File: src/rtl/ika2151_timing_pkg.sv
// ---------------------------------------------------------------------------
// ika2151_timing_pkg
//   Shared constants and helpers for the slot/phase timing generator.
//   - OPM_* : default OPM timing (32 slots, SH and cycle-strobe positions)
//   - slot_dec_t : bundle of per-slot decode strobes kept in one register
//   - slot_width() : counter width for a given slot modulus
//   - in_window()  : modular window test used by the SH decodes
// ---------------------------------------------------------------------------
package ika2151_timing_pkg;

  localparam int OPM_SLOTS     = 32;
  localparam int OPM_PHI_DIV   = 2;
  localparam int OPM_SH1_START = 0;
  localparam int OPM_SH2_START = 16;
  localparam int OPM_SH_LEN    = 8;
  localparam int OPM_CYC_A0    = 12;
  localparam int OPM_CYC_A1    = 28;
  localparam int OPM_CYC_B0    = 5;
  localparam int OPM_CYC_B1    = 22;

  typedef struct packed {
    logic sh1;
    logic sh2;
    logic cyc_a;
    logic cyc_b_n;
    logic cyc_byte;
    logic frame;
  } slot_dec_t;

  function automatic int slot_width(input int n);
    return (n <= 2) ? 1 : $clog2(n);
  endfunction

  // True when slot lies in [start, start+len) taken modulo the slot count.
  // slot and start%modulus are both in 0..modulus-1, so one wrap-add suffices.
  function automatic logic in_window(input int slot, input int start,
                                     input int len, input int modulus);
    int d;
    d = slot - (start % modulus);
    if (d < 0) d = d + modulus;
    return (d < len);
  endfunction

endpackage

File: src/rtl/mdl_timinggen_p_if.sv
// ---------------------------------------------------------------------------
// mdl_timinggen_p_if
//   Signal bundle between the timing generator and its consumers.
//   master : the generator (takes phiM enable / resync, drives all strobes)
//   slave  : a consumer or stimulus source (the reverse directions)
//   SLOT_W : width of o_SLOT, must equal slot_width(SLOTS) of the generator
// ---------------------------------------------------------------------------
interface mdl_timinggen_p_if #(
  parameter int SLOT_W = 5
);
  logic              i_phiM_PCEN_n;
  logic              i_SYNC_n;
  logic              o_MRST_n;
  logic              o_phi1;
  logic              o_phi1_PCEN_n;
  logic              o_phi1_NCEN_n;
  logic [SLOT_W-1:0] o_SLOT;
  logic              o_SH1;
  logic              o_SH2;
  logic              o_CYCLE_A;
  logic              o_CYCLE_B_n;
  logic              o_CYCLE_BYTE;
  logic              o_FRAME;

  modport master (
    input  i_phiM_PCEN_n, i_SYNC_n,
    output o_MRST_n, o_phi1, o_phi1_PCEN_n, o_phi1_NCEN_n, o_SLOT,
           o_SH1, o_SH2, o_CYCLE_A, o_CYCLE_B_n, o_CYCLE_BYTE, o_FRAME
  );

  modport slave (
    output i_phiM_PCEN_n, i_SYNC_n,
    input  o_MRST_n, o_phi1, o_phi1_PCEN_n, o_phi1_NCEN_n, o_SLOT,
           o_SH1, o_SH2, o_CYCLE_A, o_CYCLE_B_n, o_CYCLE_BYTE, o_FRAME
  );
endinterface

File: src/rtl/mdl_rstsync.sv
// ---------------------------------------------------------------------------
// mdl_rstsync
//   Two-flop reset synchroniser: asserts asynchronously with arst_n low,
//   releases on the second clk rising edge after arst_n goes high.
//   clk        in  clock
//   arst_n     in  asynchronous active-low reset
//   rst_sync_n out synchronised active-low reset
// ---------------------------------------------------------------------------
module mdl_rstsync (
  input  logic clk,
  input  logic arst_n,
  output logic rst_sync_n
);
  logic [1:0] sync_reg;

  always_ff @(posedge clk or negedge arst_n) begin
    if (!arst_n) begin
      sync_reg <= 2'b00;
    end else begin
      sync_reg <= {sync_reg[0], 1'b1};
    end
  end

  assign rst_sync_n = sync_reg[1];
endmodule

File: src/rtl/mdl_timinggen_p.sv
// ---------------------------------------------------------------------------
// mdl_timinggen_p
//   Parametrised slot/phase timing generator. Divides the phiM tick enable
//   down to phi1 (with one-cycle rise/fall enables), runs a slot counter of
//   SLOTS positions advancing on each phi1 rise, and produces registered
//   SH1/SH2, cycle and frame strobes that always match the current slot.
//   A resync input reloads slot 0 at a phi1 rise for multi-chip alignment.
// Ports
//   i_EMUCLK  in  master clock, all flops on the rising edge
//   i_IC_n    in  asynchronous active-low reset
//   bus       master modport of mdl_timinggen_p_if:
//               i_phiM_PCEN_n, i_SYNC_n in; phi1, enables, slot, strobes out
// ---------------------------------------------------------------------------
module mdl_timinggen_p
  import ika2151_timing_pkg::*;
#(
  parameter int SLOTS     = OPM_SLOTS,
  parameter int PHI_DIV   = OPM_PHI_DIV,
  parameter int SH1_START = OPM_SH1_START,
  parameter int SH2_START = OPM_SH2_START,
  parameter int SH_LEN    = OPM_SH_LEN,
  parameter int CYC_A0    = OPM_CYC_A0,
  parameter int CYC_A1    = OPM_CYC_A1,
  parameter int CYC_B0    = OPM_CYC_B0,
  parameter int CYC_B1    = OPM_CYC_B1
) (
  input  logic              i_EMUCLK,
  input  logic              i_IC_n,
  mdl_timinggen_p_if.master bus
);

  localparam int W  = slot_width(SLOTS);
  localparam int PW = (PHI_DIV > 1) ? $clog2(PHI_DIV) : 1;
  localparam logic [PW-1:0] PRESC_LAST = PW'(PHI_DIV - 1);
  localparam logic [W-1:0]  SLOT_LAST  = W'(SLOTS - 1);

  // ---- parameter sanity --------------------------------------------------
  if (SLOTS < 16 || SLOTS > 64) begin : g_chk_slots
    $error("mdl_timinggen_p: SLOTS=%0d out of range 16..64", SLOTS);
  end
  if (PHI_DIV < 1) begin : g_chk_div
    $error("mdl_timinggen_p: PHI_DIV=%0d must be >= 1", PHI_DIV);
  end
  if (SH_LEN == 0 || SH_LEN >= SLOTS) begin : g_chk_shlen
    $error("mdl_timinggen_p: SH_LEN=%0d must be 1..SLOTS-1", SH_LEN);
  end
  if (CYC_A0 >= SLOTS || CYC_A1 >= SLOTS || CYC_B0 >= SLOTS || CYC_B1 >= SLOTS) begin : g_chk_cyc
    $error("mdl_timinggen_p: a CYC_* position is >= SLOTS=%0d", SLOTS);
  end

  // ---- slot decode -------------------------------------------------------
  function automatic slot_dec_t decode(input logic [W-1:0] s);
    slot_dec_t d;
    int        si;
    si         = int'(s);
    d.sh1      = in_window(si, SH1_START, SH_LEN, SLOTS);
    d.sh2      = in_window(si, SH2_START, SH_LEN, SLOTS);
    d.cyc_a    = (si == CYC_A0) || (si == CYC_A1);
    d.cyc_b_n  = !((si == CYC_B0) || (si == CYC_B1));
    d.cyc_byte = (s[2:0] == 3'd7);
    d.frame    = (si == SLOTS - 1);
    return d;
  endfunction

  // Reset value of the decode register is whatever slot 0 decodes to, so
  // the strobes are consistent with o_SLOT even while held in reset.
  localparam slot_dec_t DEC_RST = decode(W'(0));

  // ---- reset synchroniser ------------------------------------------------
  logic rst_sync_n;

  mdl_rstsync u_rstsync (
    .clk        (i_EMUCLK),
    .arst_n     (i_IC_n),
    .rst_sync_n (rst_sync_n)
  );

  // ---- state -------------------------------------------------------------
  logic [PW-1:0] presc_reg;
  logic          phi1_reg;
  logic          mrst_n_reg;
  logic [W-1:0]  slot_reg;
  slot_dec_t     dec_reg;

  logic          tick;
  logic          presc_wrap;
  logic          pcen;
  logic          ncen;
  logic [W-1:0]  slot_next;

  always_comb begin
    tick       = rst_sync_n & ~bus.i_phiM_PCEN_n;
    presc_wrap = tick && (presc_reg == PRESC_LAST);
    pcen       = presc_wrap & ~phi1_reg;
    ncen       = presc_wrap &  phi1_reg;

    // Until the first phi1 rise after release has set mrst_n_reg the counter
    // is pinned at 0; counting starts on the rise after that.
    slot_next = '0;
    if (mrst_n_reg && bus.i_SYNC_n && (slot_reg != SLOT_LAST)) begin
      slot_next = slot_reg + W'(1);
    end
  end

  // Prescaler and phi1: frozen whenever there is no phiM tick.
  always_ff @(posedge i_EMUCLK or negedge i_IC_n) begin
    if (!i_IC_n) begin
      presc_reg <= '0;
      phi1_reg  <= 1'b0;
    end else if (tick) begin
      if (presc_wrap) begin
        presc_reg <= '0;
        phi1_reg  <= ~phi1_reg;
      end else begin
        presc_reg <= presc_reg + PW'(1);
      end
    end
  end

  // Slot counter, master reset and decode strobes all update on phi1 rise.
  // The decode is taken from the value being loaded, not from slot_reg, so
  // the registered strobes and o_SLOT change on the same edge.
  always_ff @(posedge i_EMUCLK or negedge i_IC_n) begin
    if (!i_IC_n) begin
      mrst_n_reg <= 1'b0;
      slot_reg   <= '0;
      dec_reg    <= DEC_RST;
    end else if (pcen) begin
      mrst_n_reg <= 1'b1;
      slot_reg   <= slot_next;
      dec_reg    <= decode(slot_next);
    end
  end

  // ---- outputs -----------------------------------------------------------
  assign bus.o_MRST_n      = mrst_n_reg;
  assign bus.o_phi1        = phi1_reg;
  assign bus.o_phi1_PCEN_n = ~pcen;
  assign bus.o_phi1_NCEN_n = ~ncen;
  assign bus.o_SLOT        = slot_reg;
  assign bus.o_SH1         = dec_reg.sh1;
  assign bus.o_SH2         = dec_reg.sh2;
  assign bus.o_CYCLE_A     = dec_reg.cyc_a;
  assign bus.o_CYCLE_B_n   = dec_reg.cyc_b_n;
  assign bus.o_CYCLE_BYTE  = dec_reg.cyc_byte;
  assign bus.o_FRAME       = dec_reg.frame;

endmodule

File: src/flat_wrapper.sv
// flat-port wrapper written by rule: the top's interface ports become plain ports
module mdl_timinggen_p_flat import ika2151_timing_pkg::*;
#(
  parameter int SLOTS     = OPM_SLOTS,
  parameter int PHI_DIV   = OPM_PHI_DIV,
  parameter int SH1_START = OPM_SH1_START,
  parameter int SH2_START = OPM_SH2_START,
  parameter int SH_LEN    = OPM_SH_LEN,
  parameter int CYC_A0    = OPM_CYC_A0,
  parameter int CYC_A1    = OPM_CYC_A1,
  parameter int CYC_B0    = OPM_CYC_B0,
  parameter int CYC_B1    = OPM_CYC_B1
)
  (i_EMUCLK, i_IC_n, bus_i_phiM_PCEN_n, bus_i_SYNC_n, bus_o_MRST_n, bus_o_phi1, bus_o_phi1_PCEN_n, bus_o_phi1_NCEN_n, bus_o_SLOT, bus_o_SH1, bus_o_SH2, bus_o_CYCLE_A, bus_o_CYCLE_B_n, bus_o_CYCLE_BYTE, bus_o_FRAME);
  mdl_timinggen_p_if #(.SLOT_W(5)) bus_i ();
  input  logic i_EMUCLK;
  input  logic i_IC_n;
  input wire logic [$bits(bus_i.i_phiM_PCEN_n)-1:0] bus_i_phiM_PCEN_n;
  input wire logic [$bits(bus_i.i_SYNC_n)-1:0] bus_i_SYNC_n;
  output wire logic [$bits(bus_i.o_MRST_n)-1:0] bus_o_MRST_n;
  output wire logic [$bits(bus_i.o_phi1)-1:0] bus_o_phi1;
  output wire logic [$bits(bus_i.o_phi1_PCEN_n)-1:0] bus_o_phi1_PCEN_n;
  output wire logic [$bits(bus_i.o_phi1_NCEN_n)-1:0] bus_o_phi1_NCEN_n;
  output wire logic [$bits(bus_i.o_SLOT)-1:0] bus_o_SLOT;
  output wire logic [$bits(bus_i.o_SH1)-1:0] bus_o_SH1;
  output wire logic [$bits(bus_i.o_SH2)-1:0] bus_o_SH2;
  output wire logic [$bits(bus_i.o_CYCLE_A)-1:0] bus_o_CYCLE_A;
  output wire logic [$bits(bus_i.o_CYCLE_B_n)-1:0] bus_o_CYCLE_B_n;
  output wire logic [$bits(bus_i.o_CYCLE_BYTE)-1:0] bus_o_CYCLE_BYTE;
  output wire logic [$bits(bus_i.o_FRAME)-1:0] bus_o_FRAME;
  assign bus_i.i_phiM_PCEN_n = bus_i_phiM_PCEN_n;
  assign bus_i.i_SYNC_n = bus_i_SYNC_n;
  assign bus_o_MRST_n = bus_i.o_MRST_n;
  assign bus_o_phi1 = bus_i.o_phi1;
  assign bus_o_phi1_PCEN_n = bus_i.o_phi1_PCEN_n;
  assign bus_o_phi1_NCEN_n = bus_i.o_phi1_NCEN_n;
  assign bus_o_SLOT = bus_i.o_SLOT;
  assign bus_o_SH1 = bus_i.o_SH1;
  assign bus_o_SH2 = bus_i.o_SH2;
  assign bus_o_CYCLE_A = bus_i.o_CYCLE_A;
  assign bus_o_CYCLE_B_n = bus_i.o_CYCLE_B_n;
  assign bus_o_CYCLE_BYTE = bus_i.o_CYCLE_BYTE;
  assign bus_o_FRAME = bus_i.o_FRAME;
  mdl_timinggen_p #(.SLOTS(SLOTS), .PHI_DIV(PHI_DIV), .SH1_START(SH1_START), .SH2_START(SH2_START), .SH_LEN(SH_LEN), .CYC_A0(CYC_A0), .CYC_A1(CYC_A1), .CYC_B0(CYC_B0), .CYC_B1(CYC_B1)) u_core (.i_EMUCLK(i_EMUCLK), .i_IC_n(i_IC_n), .bus(bus_i));
endmodule
File: config.mk
export PLATFORM = ihp-sg13g2
export DESIGN_NAME = mdl_timinggen_p_flat
export DESIGN_NICKNAME = d
export VERILOG_FILES = /design/src/rtl/ika2151_timing_pkg.sv /design/src/rtl/mdl_timinggen_p_if.sv /design/src/rtl/mdl_rstsync.sv /design/src/rtl/mdl_timinggen_p.sv /design/src/flat_wrapper.sv
export SDC_FILE = /design/constraint.sdc
export NUM_CORES = 1
export LEC_CHECK = 0
export BUFFER_PORTS_ARGS = -buffer_cell sg13g2_buf_2
export CAP_MARGIN = 0
export CORE_AREA = 24 24 87 90
export DETAILED_ROUTE_END_ITERATION = 12
export DIE_AREA = 0 0 111 114
export PLACE_DENSITY = 0.68
export SLEW_MARGIN = 20
export SYNTH_ARGS = -nofsm -noshare
export SYNTH_HDL_FRONTEND = slang
export SYNTH_SLANG_ARGS = --single-unit
File: constraint.sdc
create_clock -name i_EMUCLK -period 1.6 [get_ports i_EMUCLK]
set_clock_uncertainty 0.15 [all_clocks]
set_input_delay 0.16 -clock i_EMUCLK [delete_from_list [all_inputs] [get_ports i_EMUCLK]]
set_output_delay 0.16 -clock i_EMUCLK [all_outputs]
set_load 0.02 [all_outputs]
After elaboration in Yosys (flattened, before gate mapping). Cells that the tools add are included.

Flip-flop bits (word level): 16. Latch bits: 0. Memory bits (writable): 0. ROM bits: 0. Output and inout bits: 15. Word-level logic and storage cells: 47. Memories: 0.

Add/sub/neg operators: 5. Multipliers: 0. Div/mod/pow operators: 0. Magnitude comparators: 4. Eq/ne operators: 7. Shift-type cells: 0. Mux-type cells: 6. Bitwise logic cells: 7. Reductions and logical operators: 7.

Operators with widths (number): two-way mux 32 bit (4); < comparator 32 x 5 -> 1 bit (second input constant) (2); adder 32 x 7 -> 32 bit (second input constant) (1); < comparator 32 x 1 -> 1 bit (second input constant) (1); equality test 5 bit (second input constant) (2); adder 5 x 6 -> 7 bit (second input constant) (1); subtractor 5 x 5 -> 6 bit (second input constant) (1); adder 5 x 1 -> 5 bit (second input constant) (1); equality test 5 x 1 -> 1 bit (second input constant) (1); equality test 5 x 3 -> 1 bit (second input constant) (1); equality test 5 x 4 -> 1 bit (second input constant) (1); < comparator 5 x 1 -> 1 bit (second input constant) (1); two-way mux 5 bit (1); != test 5 bit (second input constant) (1); NOT 1 bit (4); AND 1 bit (3); equality test 3 bit (second input constant) (1); logical AND 1 bit (3); logical OR 1 bit (2); AND reduction 2 bit (1); adder 1 bit (second input constant) (1); logical NOT 1 bit (1); two-way mux 1 bit (1).

Logic depth before layout (Yosys ltp). Gate-level depths: netlist (run 1).

Word-level depth: 8. Mapped depth: 6. Mapped depth without buffers: 4.

Cells and area by module. A second synthesis (run 1) with hierarchy kept.

Cell total of the unflattened synthesis: 77. Area total of the unflattened synthesis: 1362.6 sq um.

Modules (own cells, without submodules): mdl_timinggen_p (times used 1, cells each 74, area an instance 1257.3 sq um, sequential area each 685.8 sq um); mdl_rstsync (times used 1, cells each 3, area an instance 105.2 sq um, sequential area each 98.0 sq um).

Worst setup path before layout (run 1). OpenSTA, ideal clock, no wires.

Path kind: flip-flop to flip-flop. From: register u_core.slot_reg[0] (netlist: u_core.bus.o_SLOT[0]). To: register u_core.dec_reg (netlist bit u_core.bus.o_SH2). Setup time: 126 ps. Data arrival time: 820 ps. Data required time: 1324 ps. Path slack: 504 ps. Stages on the path, launching flop included: 7. Buffers on the path: 2. Clock period less this slack: 1096 ps. Cell sequence: dfrbpq_1 > buf_2 > and3_1 > buf_2 > nand3b_1 > and2_1 > o21ai_1.

Cells in the longest elaborated chain, start to end: 8. Elaborated cells on any way between the ends: 10.

Ends and longest elaborated chain: start: declaration (RTL line mdl_timinggen_p.sv:82) `logic [W-1:0] slot_reg;`; start signal: assignment (RTL line mdl_timinggen_p.sv:130) `slot_reg <= slot_next;`; parallel branches: the longest is 2 deep, another holds adder 5 x 1 -> 5 bit; two-way mux 5 bit * (RTL line mdl_timinggen_p.sv:100) `if (mrst_n_reg && bus.i_SYNC_n && (slot_reg != SLOT_LAST)) begin`; subtractor 5 x 5 -> 6 bit * (RTL line ika2151_timing_pkg.sv:39) `d = slot - (start % modulus);`; adder 32 x 7 -> 32 bit or < comparator 32 x 1 -> 1 bit (tied branches) (RTL line ika2151_timing_pkg.sv:40) `if (d < 0) d = d + modulus;`; two-way mux 32 bit * (RTL line ika2151_timing_pkg.sv:40); two-way mux 32 bit * (RTL line mdl_timinggen_p.sv:128) `end else if (pcen) begin`; < comparator 32 x 5 -> 1 bit * (RTL line ika2151_timing_pkg.sv:41) `return (d < len);`; end signal: assignment (RTL line mdl_timinggen_p.sv:131) `dec_reg <= decode(slot_next);`; end: declaration (RTL line mdl_timinggen_p.sv:83) `slot_dec_t dec_reg;`.

Every way passes the cells marked *. The select of a mux whose other input is x is not followed. A chain may end at the register's enable or synchronous reset.

Worst setup path after layout (run 1).
From: register u_core.presc_reg. To: output bus_o_phi1_PCEN_n.

Cells in the longest elaborated chain, start to end: 3.

Ends and longest elaborated chain: start: declaration (RTL line mdl_timinggen_p.sv:79) `logic [PW-1:0] presc_reg;`; start signal: assignment (RTL line mdl_timinggen_p.sv:115) `presc_reg <= presc_reg + PW'(1);`; logical AND 1 bit (RTL line mdl_timinggen_p.sv:93) `presc_wrap = tick && (presc_reg == PRESC_LAST);`; AND 1 bit (RTL line mdl_timinggen_p.sv:94) `pcen = presc_wrap & ~phi1_reg;`; NOT 1 bit (RTL line mdl_timinggen_p.sv:138) `assign bus.o_phi1_PCEN_n = ~pcen;`; end: declaration (RTL line flat_wrapper.sv:22) `output wire logic [$bits(bus_i.o_phi1_PCEN_n)-1:0] bus_o_phi1_PCEN_n;`.

No other way between the ends.

==> out/metrics.cfg, run 1 <==
[detailed_routing]
drc=0
wl_metal3_um=1030
wirelength_um=2380
metal2_length_um=1330
num_vias=579
drtPass1Iterations=4
top_layer_used=Metal4
wl_metal4_um=29
drt_iter0_markers=46
viasPerCell=5.79
wire_per_inst_um=23.8
detail-route-antenna-nets=0

[setup_path]
start_kind=flop
rr_endpoint=u_core.bus.o_SLOT[3]$_DFFE_PN0P_
r2r-start=u_core.presc_reg$_DFFE_PN0P_
r2r_cells=4
crit_path_max_fanout=6
path_cells=nand3b_1, nand2b_2, buf_1, buf_2
cpPeakStageDelay_ns=0.21
critPathCaptureType=output port
cp_slowest_cell=dfrbpq_1
crit_type=reg2out
worstPathRequired_ns=1.29
rrSetupSlack_ns=0.45
crit_arrival_ns=0.97

[clocking]
ctsResizeCount=0
hold_buffers=0
clock-sinks=16
cts_buffers=5
h-tree-depth=2
clock_path_buffers=2
cts_setup_buffers=0
root_buffer=buf_2
clk_pin_slew_worst_paths_ns=0.05
cts_tree=built
insertion_delay_ns=0.19

[grt]
overflow=0
grt.total_usage_pct=2.88
grt_pass1_wl_um=3790
antenna_found_initial=0
grt_pass1_vias=593
grt_start_max_net_pins=9

[timing]
setup_viol=0
max_freq_mhz=781
drv_fanout=0
rsz0062_at_grt=false
fin_crit_ns=1.28
slew_headroom_pct=91.4
maxSlewViolCount=0
fin_crit_sh_pct=80.0
hold_viol=0
worstMarginPinSlew_ns=0.216
setup-tns-final_ns=0

[layout]
largest_register_ffs=5
multiInputGateArea_um2=512
nets=106
fin_cells=100
final_common_cell=buf_2
seqCellArea_um2=784
drive_above_1_share_pct=26.0
final_area_um2=1580
nFillCells=243
n_antenna_cell=0
layout_common_cells=23 x buf_2, 16 x dfrbpq_1, 12 x o21ai_1, 6 x nand2_1
area_delta_synth_final_pct=15.5

[power_and_ir_drop]
p_seq_share_pct=66.8
p_comb_share_pct=18.0
p_leak_nw=145
pwr-share-clk_pct=15.2
p_switching_w=0.000220
ir_drop_mv=1.60
internal-power_w=0.000746
swShare_pct=22.8
power_density_nw_per_um2=610

[placement]
dp_cells=95
routabilityCongestion=0.512
numPortBuffers=18
dp.final_hpwl_um=1900
placed_area_um2=1540

[yosys]
ys.warnings.count=1
synth_area_um2=1370
syn_nets=79
yosysTopAreaCellShare_pct=57.1
yosysSeqAreaShare_pct=57.1
ys_top_cells_by_area=dfrbpq_1 57%, o21ai_1 7.9%, nand2b_1 3.3%, nand2_1 3.2%, a21o_1 2.8%
synth_seq_cells=16
syn_inst=75
yosys.area.top_type=dfrbpq_1
syn_area_per_cell_um2=18.3
ys_types=23

[floorplanning]
die_height_um=114
io_pins=19
dieArea_um2=12700
rows=16
core-area_um2=3800
n_tap_cell=0
die_x_um=111
start_util_pct=36.1

[run_status]
status=finished clean

[worst_hold_path]
hold_class=in2async

[flow_run]
maxCapViolCount=0

## worst max-delay path by stage
stage	slack (ns)	startpoint	cells after the start	endpoint
5_1_grt	0.20	u_core.presc_reg$_DFFE_PN0P_	4	bus_o_phi1_PCEN_n
2_1_floorplan	0.50	u_core.bus.o_SLOT[0]$_DFFE_PN0P_	6	u_core.bus.o_SH2$_DFFE_PN0P_
4_1_cts	0.32	u_core.presc_reg$_DFFE_PN0P_	4	bus_o_phi1_PCEN_n
3_3_place_gp	0.46	bus_i_phiM_PCEN_n	6	u_core.bus.o_FRAME$_DFFE_PN0P_
6_report	0.32	u_core.presc_reg$_DFFE_PN0P_	4	bus_o_phi1_PCEN_n
3_5_place_dp	0.44	bus_i_phiM_PCEN_n	5	u_core.bus.o_SLOT[3]$_DFFE_PN0P_
## cells in the mapped netlist
library cell	n
nand2b_2	1
xor2_1	1
or2_1	3
buf_4	2
a21o_1	3
inv_1	4
and2_1	3
tiehi	1
a21oi_1	2
dfrbpq_1	16
nor2b_1	1
nor4_2	1
nand3_1	1
mux2_1	1
nand3b_1	3
nand2_1	6
o21ai_1	12
and3_1	1
buf_2	2
nor2_1	2
xnor2_1	2
nand2b_1	5
nor4_1	2
## through the flow
stage          total power, W  setup WS [ns]  utilization (%)  hold slack (ns)
2_1_floorplan        0.000767          0.504                -           0.0336
3_3_place_gp         0.000825          0.461             40.5           0.0348
5_1_grt               0.00101          0.201             41.7           0.0109
3_5_place_dp         0.000831          0.438             40.5           0.0342
4_1_cts              0.000971          0.316             41.7           0.0293
6_report             0.000966          0.320             41.7           0.0278
## final cells by class
type / instances / area share [%]
tie: 1 / 0.458
inverter: 4 / 1.37
multi-input combinational: 50 / 32.3
timing repair buffer: 24 / 13.5
sequential: 16 / 49.5
clock buffer: 5 / 2.86
## kinds of logic after synthesis
family,share of synthesized area [%]
AO/OA/AOI/OAI,12.0
buffers and inverters,5.03
XOR/XNOR,3.17
other,0.529
multiplexers,1.32
flip-flops,57.1
AND/OR/NAND/NOR,20.8
## critical path, delay by kind of cell (launching register included)
kind / cells / cell delay, ns
buffers and inverters: 2 / 0.26
DFF: 1 / 0.21
and+or+nand+nor: 2 / 0.31
## power by group through the flow
stage / clock [W] / combinational (W) / sequential [W]
after global routing: 0.000166 / 0.000193 / 0.000652
final: 0.000146 / 0.000174 / 0.000646
after global placement: 0 / 0.000176 / 0.000649
after floorplan: 0 / 0.000101 / 0.000666
after CTS: 0.000147 / 0.000178 / 0.000646
after detailed placement: 0 / 0.000177 / 0.000654
## per-layer routing
layer,vias up,track usage [%]
Metal5,-,0
Metal2,262,7.60
Metal1,310,-
Metal3,7,4.35
Metal4,0,0
Power figures use the tool's default switching activity.
==> run 2, diff against run 1 <==
--- a/config.mk
+++ b/config.mk
@@ -10,7 +10,7 @@
 export CORE_AREA = 24 24 87 90
 export DETAILED_ROUTE_END_ITERATION = 12
 export DIE_AREA = 0 0 111 114
-export PLACE_DENSITY = 0.68
+export PLACE_DENSITY = 0.7
 export SLEW_MARGIN = 20
 export SYNTH_ARGS = -nofsm -noshare
 export SYNTH_HDL_FRONTEND = slang
==> constraint.sdc (replaced) <==
create_clock -name i_EMUCLK -period 1.17 [get_ports i_EMUCLK]
set_clock_uncertainty 0.15 [all_clocks]
set_input_delay 0.117 -clock i_EMUCLK [delete_from_list [all_inputs] [get_ports i_EMUCLK]]
set_output_delay 0.117 -clock i_EMUCLK [all_outputs]
set_load 0.02 [all_outputs]
==> run 2 against run 1 <==
  * Sequential power is 35% higher
  * Power is 41% higher
  * Die area stayed put
  * Via count is 6.2% higher
  * Highest routed layer unchanged
  * Register-to-register slack worse by 0.37 ns
  * Cell area is 5.7% higher
  * Sequential share of layout area is 2.6 points lower
  * First-iteration DRC count is 6.5% lower
  * Core utilization is 2.4 points higher
  * Combinational power is 71% higher
  * Worst setup slack worse by 0.24 ns
  * Final cell count is 8.0% higher
==> out/metrics.cfg, run 2 (synthesis gave the netlist of run 1 again) <==
[detailed_routing]
wire_per_inst_um=24.7  ; was 23.8 um
wl_metal4_um=38  ; was 29 um
detail-route-antenna-nets=0  ; unchanged
drc=0  ; unchanged
drt_iter0_markers=43  ; was 46
wl_metal3_um=1030  ; about the same
viasPerCell=5.69  ; was 5.79
drtPass1Iterations=4  ; unchanged
metal2_length_um=1600  ; was 1330 um
wirelength_um=2670  ; was 2380 um
num_vias=615  ; was 579

[clocking]
insertion_delay_ns=0.18  ; was 0.19 ns
clk_pin_slew_worst_paths_ns=0.05  ; about the same
clock-sinks=16  ; unchanged
cts_buffers=5  ; unchanged
clock_path_buffers=2  ; unchanged
root_buffer=buf_2  ; unchanged
cts_tree=built  ; unchanged
h-tree-depth=2  ; unchanged

[timing]
fin_crit_ns=1.09
maxSlewViolCount=0  ; unchanged
setup_viol=0  ; unchanged
max_freq_mhz=915
hold_viol=0  ; unchanged
rsz0062_at_grt=true  ; was false
worstMarginPinSlew_ns=0.218  ; was 0.216 ns
drv_fanout=0  ; unchanged
fin_crit_sh_pct=93.4
slew_headroom_pct=91.3  ; was 91.4%

[grt]
grt_pass1_wl_um=4090  ; was 3790 um
grt.total_usage_pct=3.13  ; was 2.88%
antenna_found_initial=0  ; unchanged
overflow=0  ; unchanged
grt_start_max_net_pins=9  ; unchanged
grt_pass1_vias=615  ; was 593

[setup_path]
critPathLaunch=u_core.presc_reg$_DFFE_PN0P_  ; unchanged
start_kind=flop  ; unchanged
crit_arrival_ns=0.99  ; was 0.97 ns
r2r-start=u_core.presc_reg$_DFFE_PN0P_  ; unchanged
worstSetupEndpoint=u_core.bus.o_SLOT[3]$_DFFE_PN0P_  ; was bus_o_phi1_PCEN_n
critPathCaptureType=flop  ; was output port
crit_type=reg2reg  ; was reg2out
worstPathRequired_ns=1.07  ; was 1.29 ns
rrSetupSlack_ns=0.08  ; was 0.45 ns
r2r_cells=5  ; was 4
crit_path_max_fanout=7  ; was 6
rr_endpoint=u_core.bus.o_SLOT[3]$_DFFE_PN0P_  ; unchanged

[placement]
dp.final_hpwl_um=2050  ; was 1900 um
routabilityCongestion=0.497  ; was 0.512
numPortBuffers=18  ; unchanged
dp_cells=98  ; was 95

[layout]
largest_register_ffs=5  ; unchanged
layout_common_cells=25 x buf_2, 15 x dfrbpq_1, 12 x o21ai_1, 8 x buf_1, 6 x nand2_1  ; was 23 x buf_2, 16 x dfrbpq_1, 12 x o21ai_1, 6 x nand2_1
fin_cells=108  ; was 100
n_antenna_cell=0  ; unchanged
drive_above_1_share_pct=28.7  ; was 26.0%
nets=114  ; was 106
area_delta_synth_final_pct=22.1  ; was 15.5%
multiInputGateArea_um2=513  ; was 512 um^2
final_common_cell=buf_2  ; unchanged
nFillCells=244  ; was 243
utilization_pct=44.0  ; was 41.7%
seqCellArea_um2=786  ; was 784 um^2

[flow_run]
maxCapViolCount=0  ; unchanged

[worst_hold_path]
hold_class=reg2reg  ; was in2async

[floorplanning]
die_x_um=111  ; unchanged
n_tap_cell=0  ; unchanged
io_pins=19  ; unchanged
dieArea_um2=12700  ; unchanged
die_height_um=114  ; unchanged
core-area_um2=3800  ; unchanged
start_util_pct=36.1  ; unchanged
rows=16  ; unchanged

[power_and_ir_drop]
ir_drop_mv=3.79  ; was 1.60 mV
power_density_nw_per_um2=812  ; was 610 nW/um^2
p_leak_nw=139  ; was 145 nW

[run_status]
status=finished clean  ; unchanged

[run 2: cell types whose count changed in the layout (fill, tap and decap cells not counted), sizes merged]
cell and change:
buf +6, dlygate4sd3 +2
[run 2: where the power goes]
| group | switching (W) | internal (W) |
|---|---|---|
| clock network | 0.000109 | 0.0000842 |
| logic | 0.000170 | 0.000127 |
| registers | 0.0000302 | 0.000840 |
[run 2: timing repair]
item | in CTS | in global routing
cloned | 0 | 0
gates resized for setup | 0 | 5
setup buffers | 2 | 1
pin swaps | 0 | 5
setup endpoints to repair | 1 | 9
endpoints found under the hold margin | 1 | 1
hold buffers | 1 | 1
[run 2: layout make-up]
| class | count | area share (%) |
|---|---|---|
| clock buffer | 5 | 2.71 |
| inverter | 4 | 1.30 |
| multi-input combinational | 50 | 30.7 |
| sequential | 16 | 46.9 |
| tie | 1 | 0.433 |
| timing repair buffer | 32 | 18.0 |
[run 2: worst min-delay path by stage]
stage,from,end,cells past startpoint
5_1_grt,u_core.u_rstsync.sync_reg[0]$_DFF_PN0_,u_core.u_rstsync.sync_reg[1]$_DFF_PN0_,0
4_1_cts,i_IC_n,u_core.bus.o_CYCLE_BYTE$_DFFE_PN0P_,1
3_5_place_dp,u_core.u_rstsync.sync_reg[0]$_DFF_PN0_,u_core.u_rstsync.sync_reg[1]$_DFF_PN0_,0
2_1_floorplan,u_core.u_rstsync.sync_reg[0]$_DFF_PN0_,u_core.u_rstsync.sync_reg[1]$_DFF_PN0_,0
6_report,u_core.u_rstsync.sync_reg[0]$_DFF_PN0_,u_core.u_rstsync.sync_reg[1]$_DFF_PN0_,0
3_3_place_gp,u_core.u_rstsync.sync_reg[0]$_DFF_PN0_,u_core.u_rstsync.sync_reg[1]$_DFF_PN0_,0
[run 2: critical path, cell delays in order, from the launching register on]
cell,delay [ns]
dfrbpq_2,0.19
nand3b_1,0.09
nand2b_2,0.13
buf_4,0.09
or2_2,0.18
o21ai_1,0.11
[run 2: through the flow]
| step | hold slack, ns | setup slack (ns) | instance area (um^2) | power (W) | TNS (ns) |
|---|---|---|---|---|---|
| after floorplan | 0.0336 | 0.0740 | 1370 | 0.00105 | 0 |
| after global placement | 0.0361 | 0.102 | 1550 | 0.00114 | 0 |
| after detailed placement | 0.0451 | 0.0614 | 1550 | 0.00115 | 0 |
| after CTS | 0.00919 | 0.0371 | 1640 | 0.00135 | 0 |
| after global routing | 0.0652 | -0.00279 | 1670 | 0.00142 | -0.00374 |
| final | 0.0559 | 0.0767 | 1670 | 0.00136 | 0 |
[run 2: per-layer routing]
| layer | global-route usage (%) | vias up | share of wire [%] |
|---|---|---|---|
| Metal2 | 8.75 | 274 | 60 |
| Metal5 | 0 | - | 0 |
| Metal3 | 4.38 | 14 | 39 |
| Metal1 | - | 327 | - |
| Metal4 | 0 | 0 | 1.4 |
==> run 3, diff against run 2 <==
--- a/config.mk
+++ b/config.mk
@@ -5,6 +5,7 @@
 export SDC_FILE = /design/constraint.sdc
 export NUM_CORES = 1
 export LEC_CHECK = 0
+export ABC_AREA = 1
 export BUFFER_PORTS_ARGS = -buffer_cell sg13g2_buf_2
 export CAP_MARGIN = 0
 export CORE_AREA = 24 24 87 90
==> run 3 against run 2 <==
  * Synthesized cell count rose by 13%
  * Non-clock buffer count fell by 5
  * Final cell count rose by 7.4%
  * Cell area fell by 0.11%
  * Global-route usage fell by 0.20 points
  * First-iteration DRC count fell by 7.0%
  * Sequential power rose by 18%
  * Hold slack got worse by 0.048 ns
  * Clock power barely moved
  * Die area did not move
  * Critical endpoint is now u_core.bus.o_SLOT[4]$_DFFE_PN0P_
  * Largest cell class unchanged
==> out/metrics.cfg, run 3 <==
[layout]
area_delta_synth_final_pct=20.2  ; was 22.1%
final_common_cell=buf_2  ; unchanged
nFillCells=237  ; was 244
largest_register_ffs=5  ; unchanged
drive_above_1_share_pct=33.6  ; was 28.7%
nets=122  ; was 114
fin_cells=116  ; was 108
layout_common_cells=25 x buf_2, 18 x nand2_1, 14 x dfrbpq_1, 8 x nand3_1, 7 x inv_1  ; was 25 x buf_2, 15 x dfrbpq_1, 12 x o21ai_1, 8 x buf_1, 6 x nand2_1
n_antenna_cell=0  ; unchanged

[worst_hold_path]
hold_class=in2reg  ; was reg2reg
worstHoldPathCells=4  ; was 0

[floorplanning]
die_x_um=111  ; unchanged
rows=16  ; unchanged
io_pins=19  ; unchanged
n_tap_cell=0  ; unchanged
die_height_um=114  ; unchanged
start_util_pct=36.6  ; was 36.1%
dieArea_um2=12700  ; unchanged
core-area_um2=3800  ; unchanged

[detailed_routing]
wirelength_um=2550  ; was 2670 um
drtPass1Iterations=4  ; unchanged
wl_metal3_um=1160  ; was 1030 um
wl_metal4_um=20  ; was 38 um
detail-route-antenna-nets=0  ; unchanged
viasPerCell=5.44  ; was 5.69
drc=0  ; unchanged
num_vias=631  ; was 615
drt_iter0_markers=40  ; was 43
wire_per_inst_um=22.0  ; was 24.7 um
metal2_length_um=1370  ; was 1600 um

[yosys]
yosysSeqAreaShare_pct=56.3  ; was 57.1%
yosys.area.top_type=dfrbpq_1  ; unchanged
synth_seq_cells=16  ; unchanged
ys_types=20  ; was 23
syn_inst=85  ; was 75
synth_area_um2=1390  ; was 1370 um^2
synth_commonest_cells=21 x nand2_1, 16 x dfrbpq_1, 8 x nand3_1, 7 x inv_1, 6 x o21ai_1  ; was 16 x dfrbpq_1, 12 x o21ai_1, 6 x nand2_1, 5 x nand2b_1, 4 x inv_1
ys.warnings.count=1  ; unchanged
yosysTopAreaCellShare_pct=56.3  ; was 57.1%
syn_area_per_cell_um2=16.4  ; was 18.3 um^2
ys_top_cells_by_area=dfrbpq_1 56%, nand2_1 11%, nand3_1 5.2%, o21ai_1 3.9%, inv_1 2.7%  ; was dfrbpq_1 57%, o21ai_1 7.9%, nand2b_1 3.3%, nand2_1 3.2%, a21o_1 2.8%
yosysMostFrequentCell=nand2_1  ; was dfrbpq_1
ys.flop_type=dfrbpq_1  ; unchanged
syn_nets=89  ; was 79

[setup_path]
critPathCaptureType=flop  ; unchanged
crit_top_cell=nand2_2
crit_arrival_ns=0.99  ; about the same
crit_type=reg2reg  ; unchanged
cp.buffers_inverters=0  ; was 1
path_cells=nor2b_2, nand2_2, nand2_2, nor2b_1, nand2_1, o21ai_1  ; was nand3b_1, nand2b_2, buf_4, or2_2, o21ai_1
cpPeakStageDelay_ns=0.24  ; was 0.19 ns
r2r_cells=6  ; was 5
cpLargestDelayFamily=simple AND/OR/NAND/NOR gates  ; unchanged
cp_slowest_cell=dfrbpq_1  ; was dfrbpq_2
worstPathRequired_ns=1.07  ; about the same
crit_path_max_fanout=6  ; was 7
path_depth=6  ; was 5
start_kind=flop  ; unchanged

[clocking]
clk_pin_slew_worst_paths_ns=0.05  ; about the same
clock_path_buffers=2  ; unchanged
h-tree-depth=2  ; unchanged
cts_buffers=5  ; unchanged
cts_tree=built  ; unchanged
root_buffer=buf_2  ; unchanged
insertion_delay_ns=0.18  ; about the same
clock-sinks=16  ; unchanged

[timing]
maxSlewViolCount=0  ; unchanged
fin_crit_ns=1.10  ; was 1.09 ns
worstMarginPinSlew_ns=0.214  ; was 0.218 ns
rsz0062_at_grt=false  ; was true
setup_viol=0  ; unchanged
setup-tns-final_ns=0  ; unchanged
drv_fanout=0  ; unchanged
hold_viol=0  ; unchanged
slew_headroom_pct=91.5  ; was 91.3%
holdWs_ns=0.00800  ; was 0.0559 ns
fin_crit_sh_pct=93.7  ; was 93.4%
max_freq_mhz=912  ; was 915 MHz

[grt]
grt_pass1_vias=672  ; was 615
grt_start_max_net_pins=9  ; unchanged
overflow=0  ; unchanged
grt.total_usage_pct=2.93  ; was 3.13%
grt_pass1_wl_um=3930  ; was 4090 um
antenna_found_initial=0  ; unchanged

[power_and_ir_drop]
power_density_nw_per_um2=1020  ; was 812 nW/um^2
p_leak_nw=141  ; was 139 nW
ir_drop_mv=4.04  ; was 3.79 mV

[placement]
numPortBuffers=18  ; unchanged
dp_cells=108  ; was 98
routabilityCongestion=0.514  ; was 0.497

[run_status]
status=finished clean  ; unchanged

[flow_run]
maxCapViolCount=0  ; unchanged

run 3: cells by family after synthesis:
group                     synth area share (%)
and+or+nand+nor                           28.0
DFF                                       56.3
buffers and inverters                     5.74
AOI/OAI and AO/OA                         5.87
xor gates and xnor gates                  2.09
muxes                                     1.43
other                                    0.522
run 3: path summary, 6_finish.rpt:
path,endpoint,slack [ns],from
min reg2reg,u_core.u_rstsync.sync_reg[1]$_DFF_PN0_,0.05,u_core.u_rstsync.sync_reg[0]$_DFF_PN0_
max reg2reg,u_core.bus.o_SLOT[4]$_DFFE_PN0P_,0.07,u_core.bus.o_SLOT[2]$_DFFE_PN0P_
min in group asynchronous,u_core.bus.o_SLOT[3]$_DFFE_PN0P_,0.36,i_IC_n
max,u_core.bus.o_SLOT[4]$_DFFE_PN0P_,0.07,u_core.bus.o_SLOT[2]$_DFFE_PN0P_
min,u_core.presc_reg$_DFFE_PN0P_,0.008,bus_i_phiM_PCEN_n
max in group asynchronous,u_core.bus.o_SH2$_DFFE_PN0P_,0.22,i_IC_n
run 3: routing by layer:
metal   up-vias  track usage [%]  share of wire (%)
Metal4        0                0               0.78
Metal1      345                -                  -
Metal2      284             6.94                 54
Metal5        -                0                  0
Metal3        2             5.03                 45
run 3: area by class of cell:
type / count / area (um^2) / share of cell area, %
Multi-Input combinational cell: 58 / 535 / 32.0
Sequential cell: 16 / 787 / 47.1
Clock buffer: 5 / 45.4 / 2.71
Tie cell: 1 / 7.26 / 0.434
Timing Repair Buffer: 27 / 241 / 14.4
Inverter: 9 / 56.2 / 3.36
run 3: per-stage QoR:
| stage | setup WS [ns] | total power (W) | instance area [um^2] | utilization, % |
|---|---|---|---|---|
| after floorplan | 0.0757 | 0.00131 | 1390 | - |
| after global placement | 0.0622 | 0.00150 | 1570 | 41.4 |
| after detailed placement | 0.0407 | 0.00150 | 1570 | 41.4 |
| after CTS | 0.00857 | 0.00170 | 1640 | 43.0 |
| after global routing | 0.00374 | 0.00180 | 1670 | 44.0 |
| final | 0.0737 | 0.00171 | 1670 | 44.0 |
run 3: worst register-to-register path: stages (launching register included):
cell and delay, ns:
dfrbpq_1 0.24, nor2b_2 0.17, nand2_2 0.09, nand2_2 0.06, nor2b_1 0.13, nand2_1 0.08, o21ai_1 0.05
run 3: power breakdown:
part | switching, W | internal [W] | total [W]
Clock | 0.000112 | 0.0000843 | 0.000197
Sequential | 0.0000847 | 0.000941 | 0.00103
Combinational | 0.000276 | 0.000209 | 0.000485
Total | 0.000473 | 0.00123 | 0.00171
run 3: repair_timing:
item	in CTS	in global routing
hold endpoints to repair	1	0
endpoints found under the setup margin	0	7
setup buffers	0	3
resized for setup	0	7
hold buffers	1	0
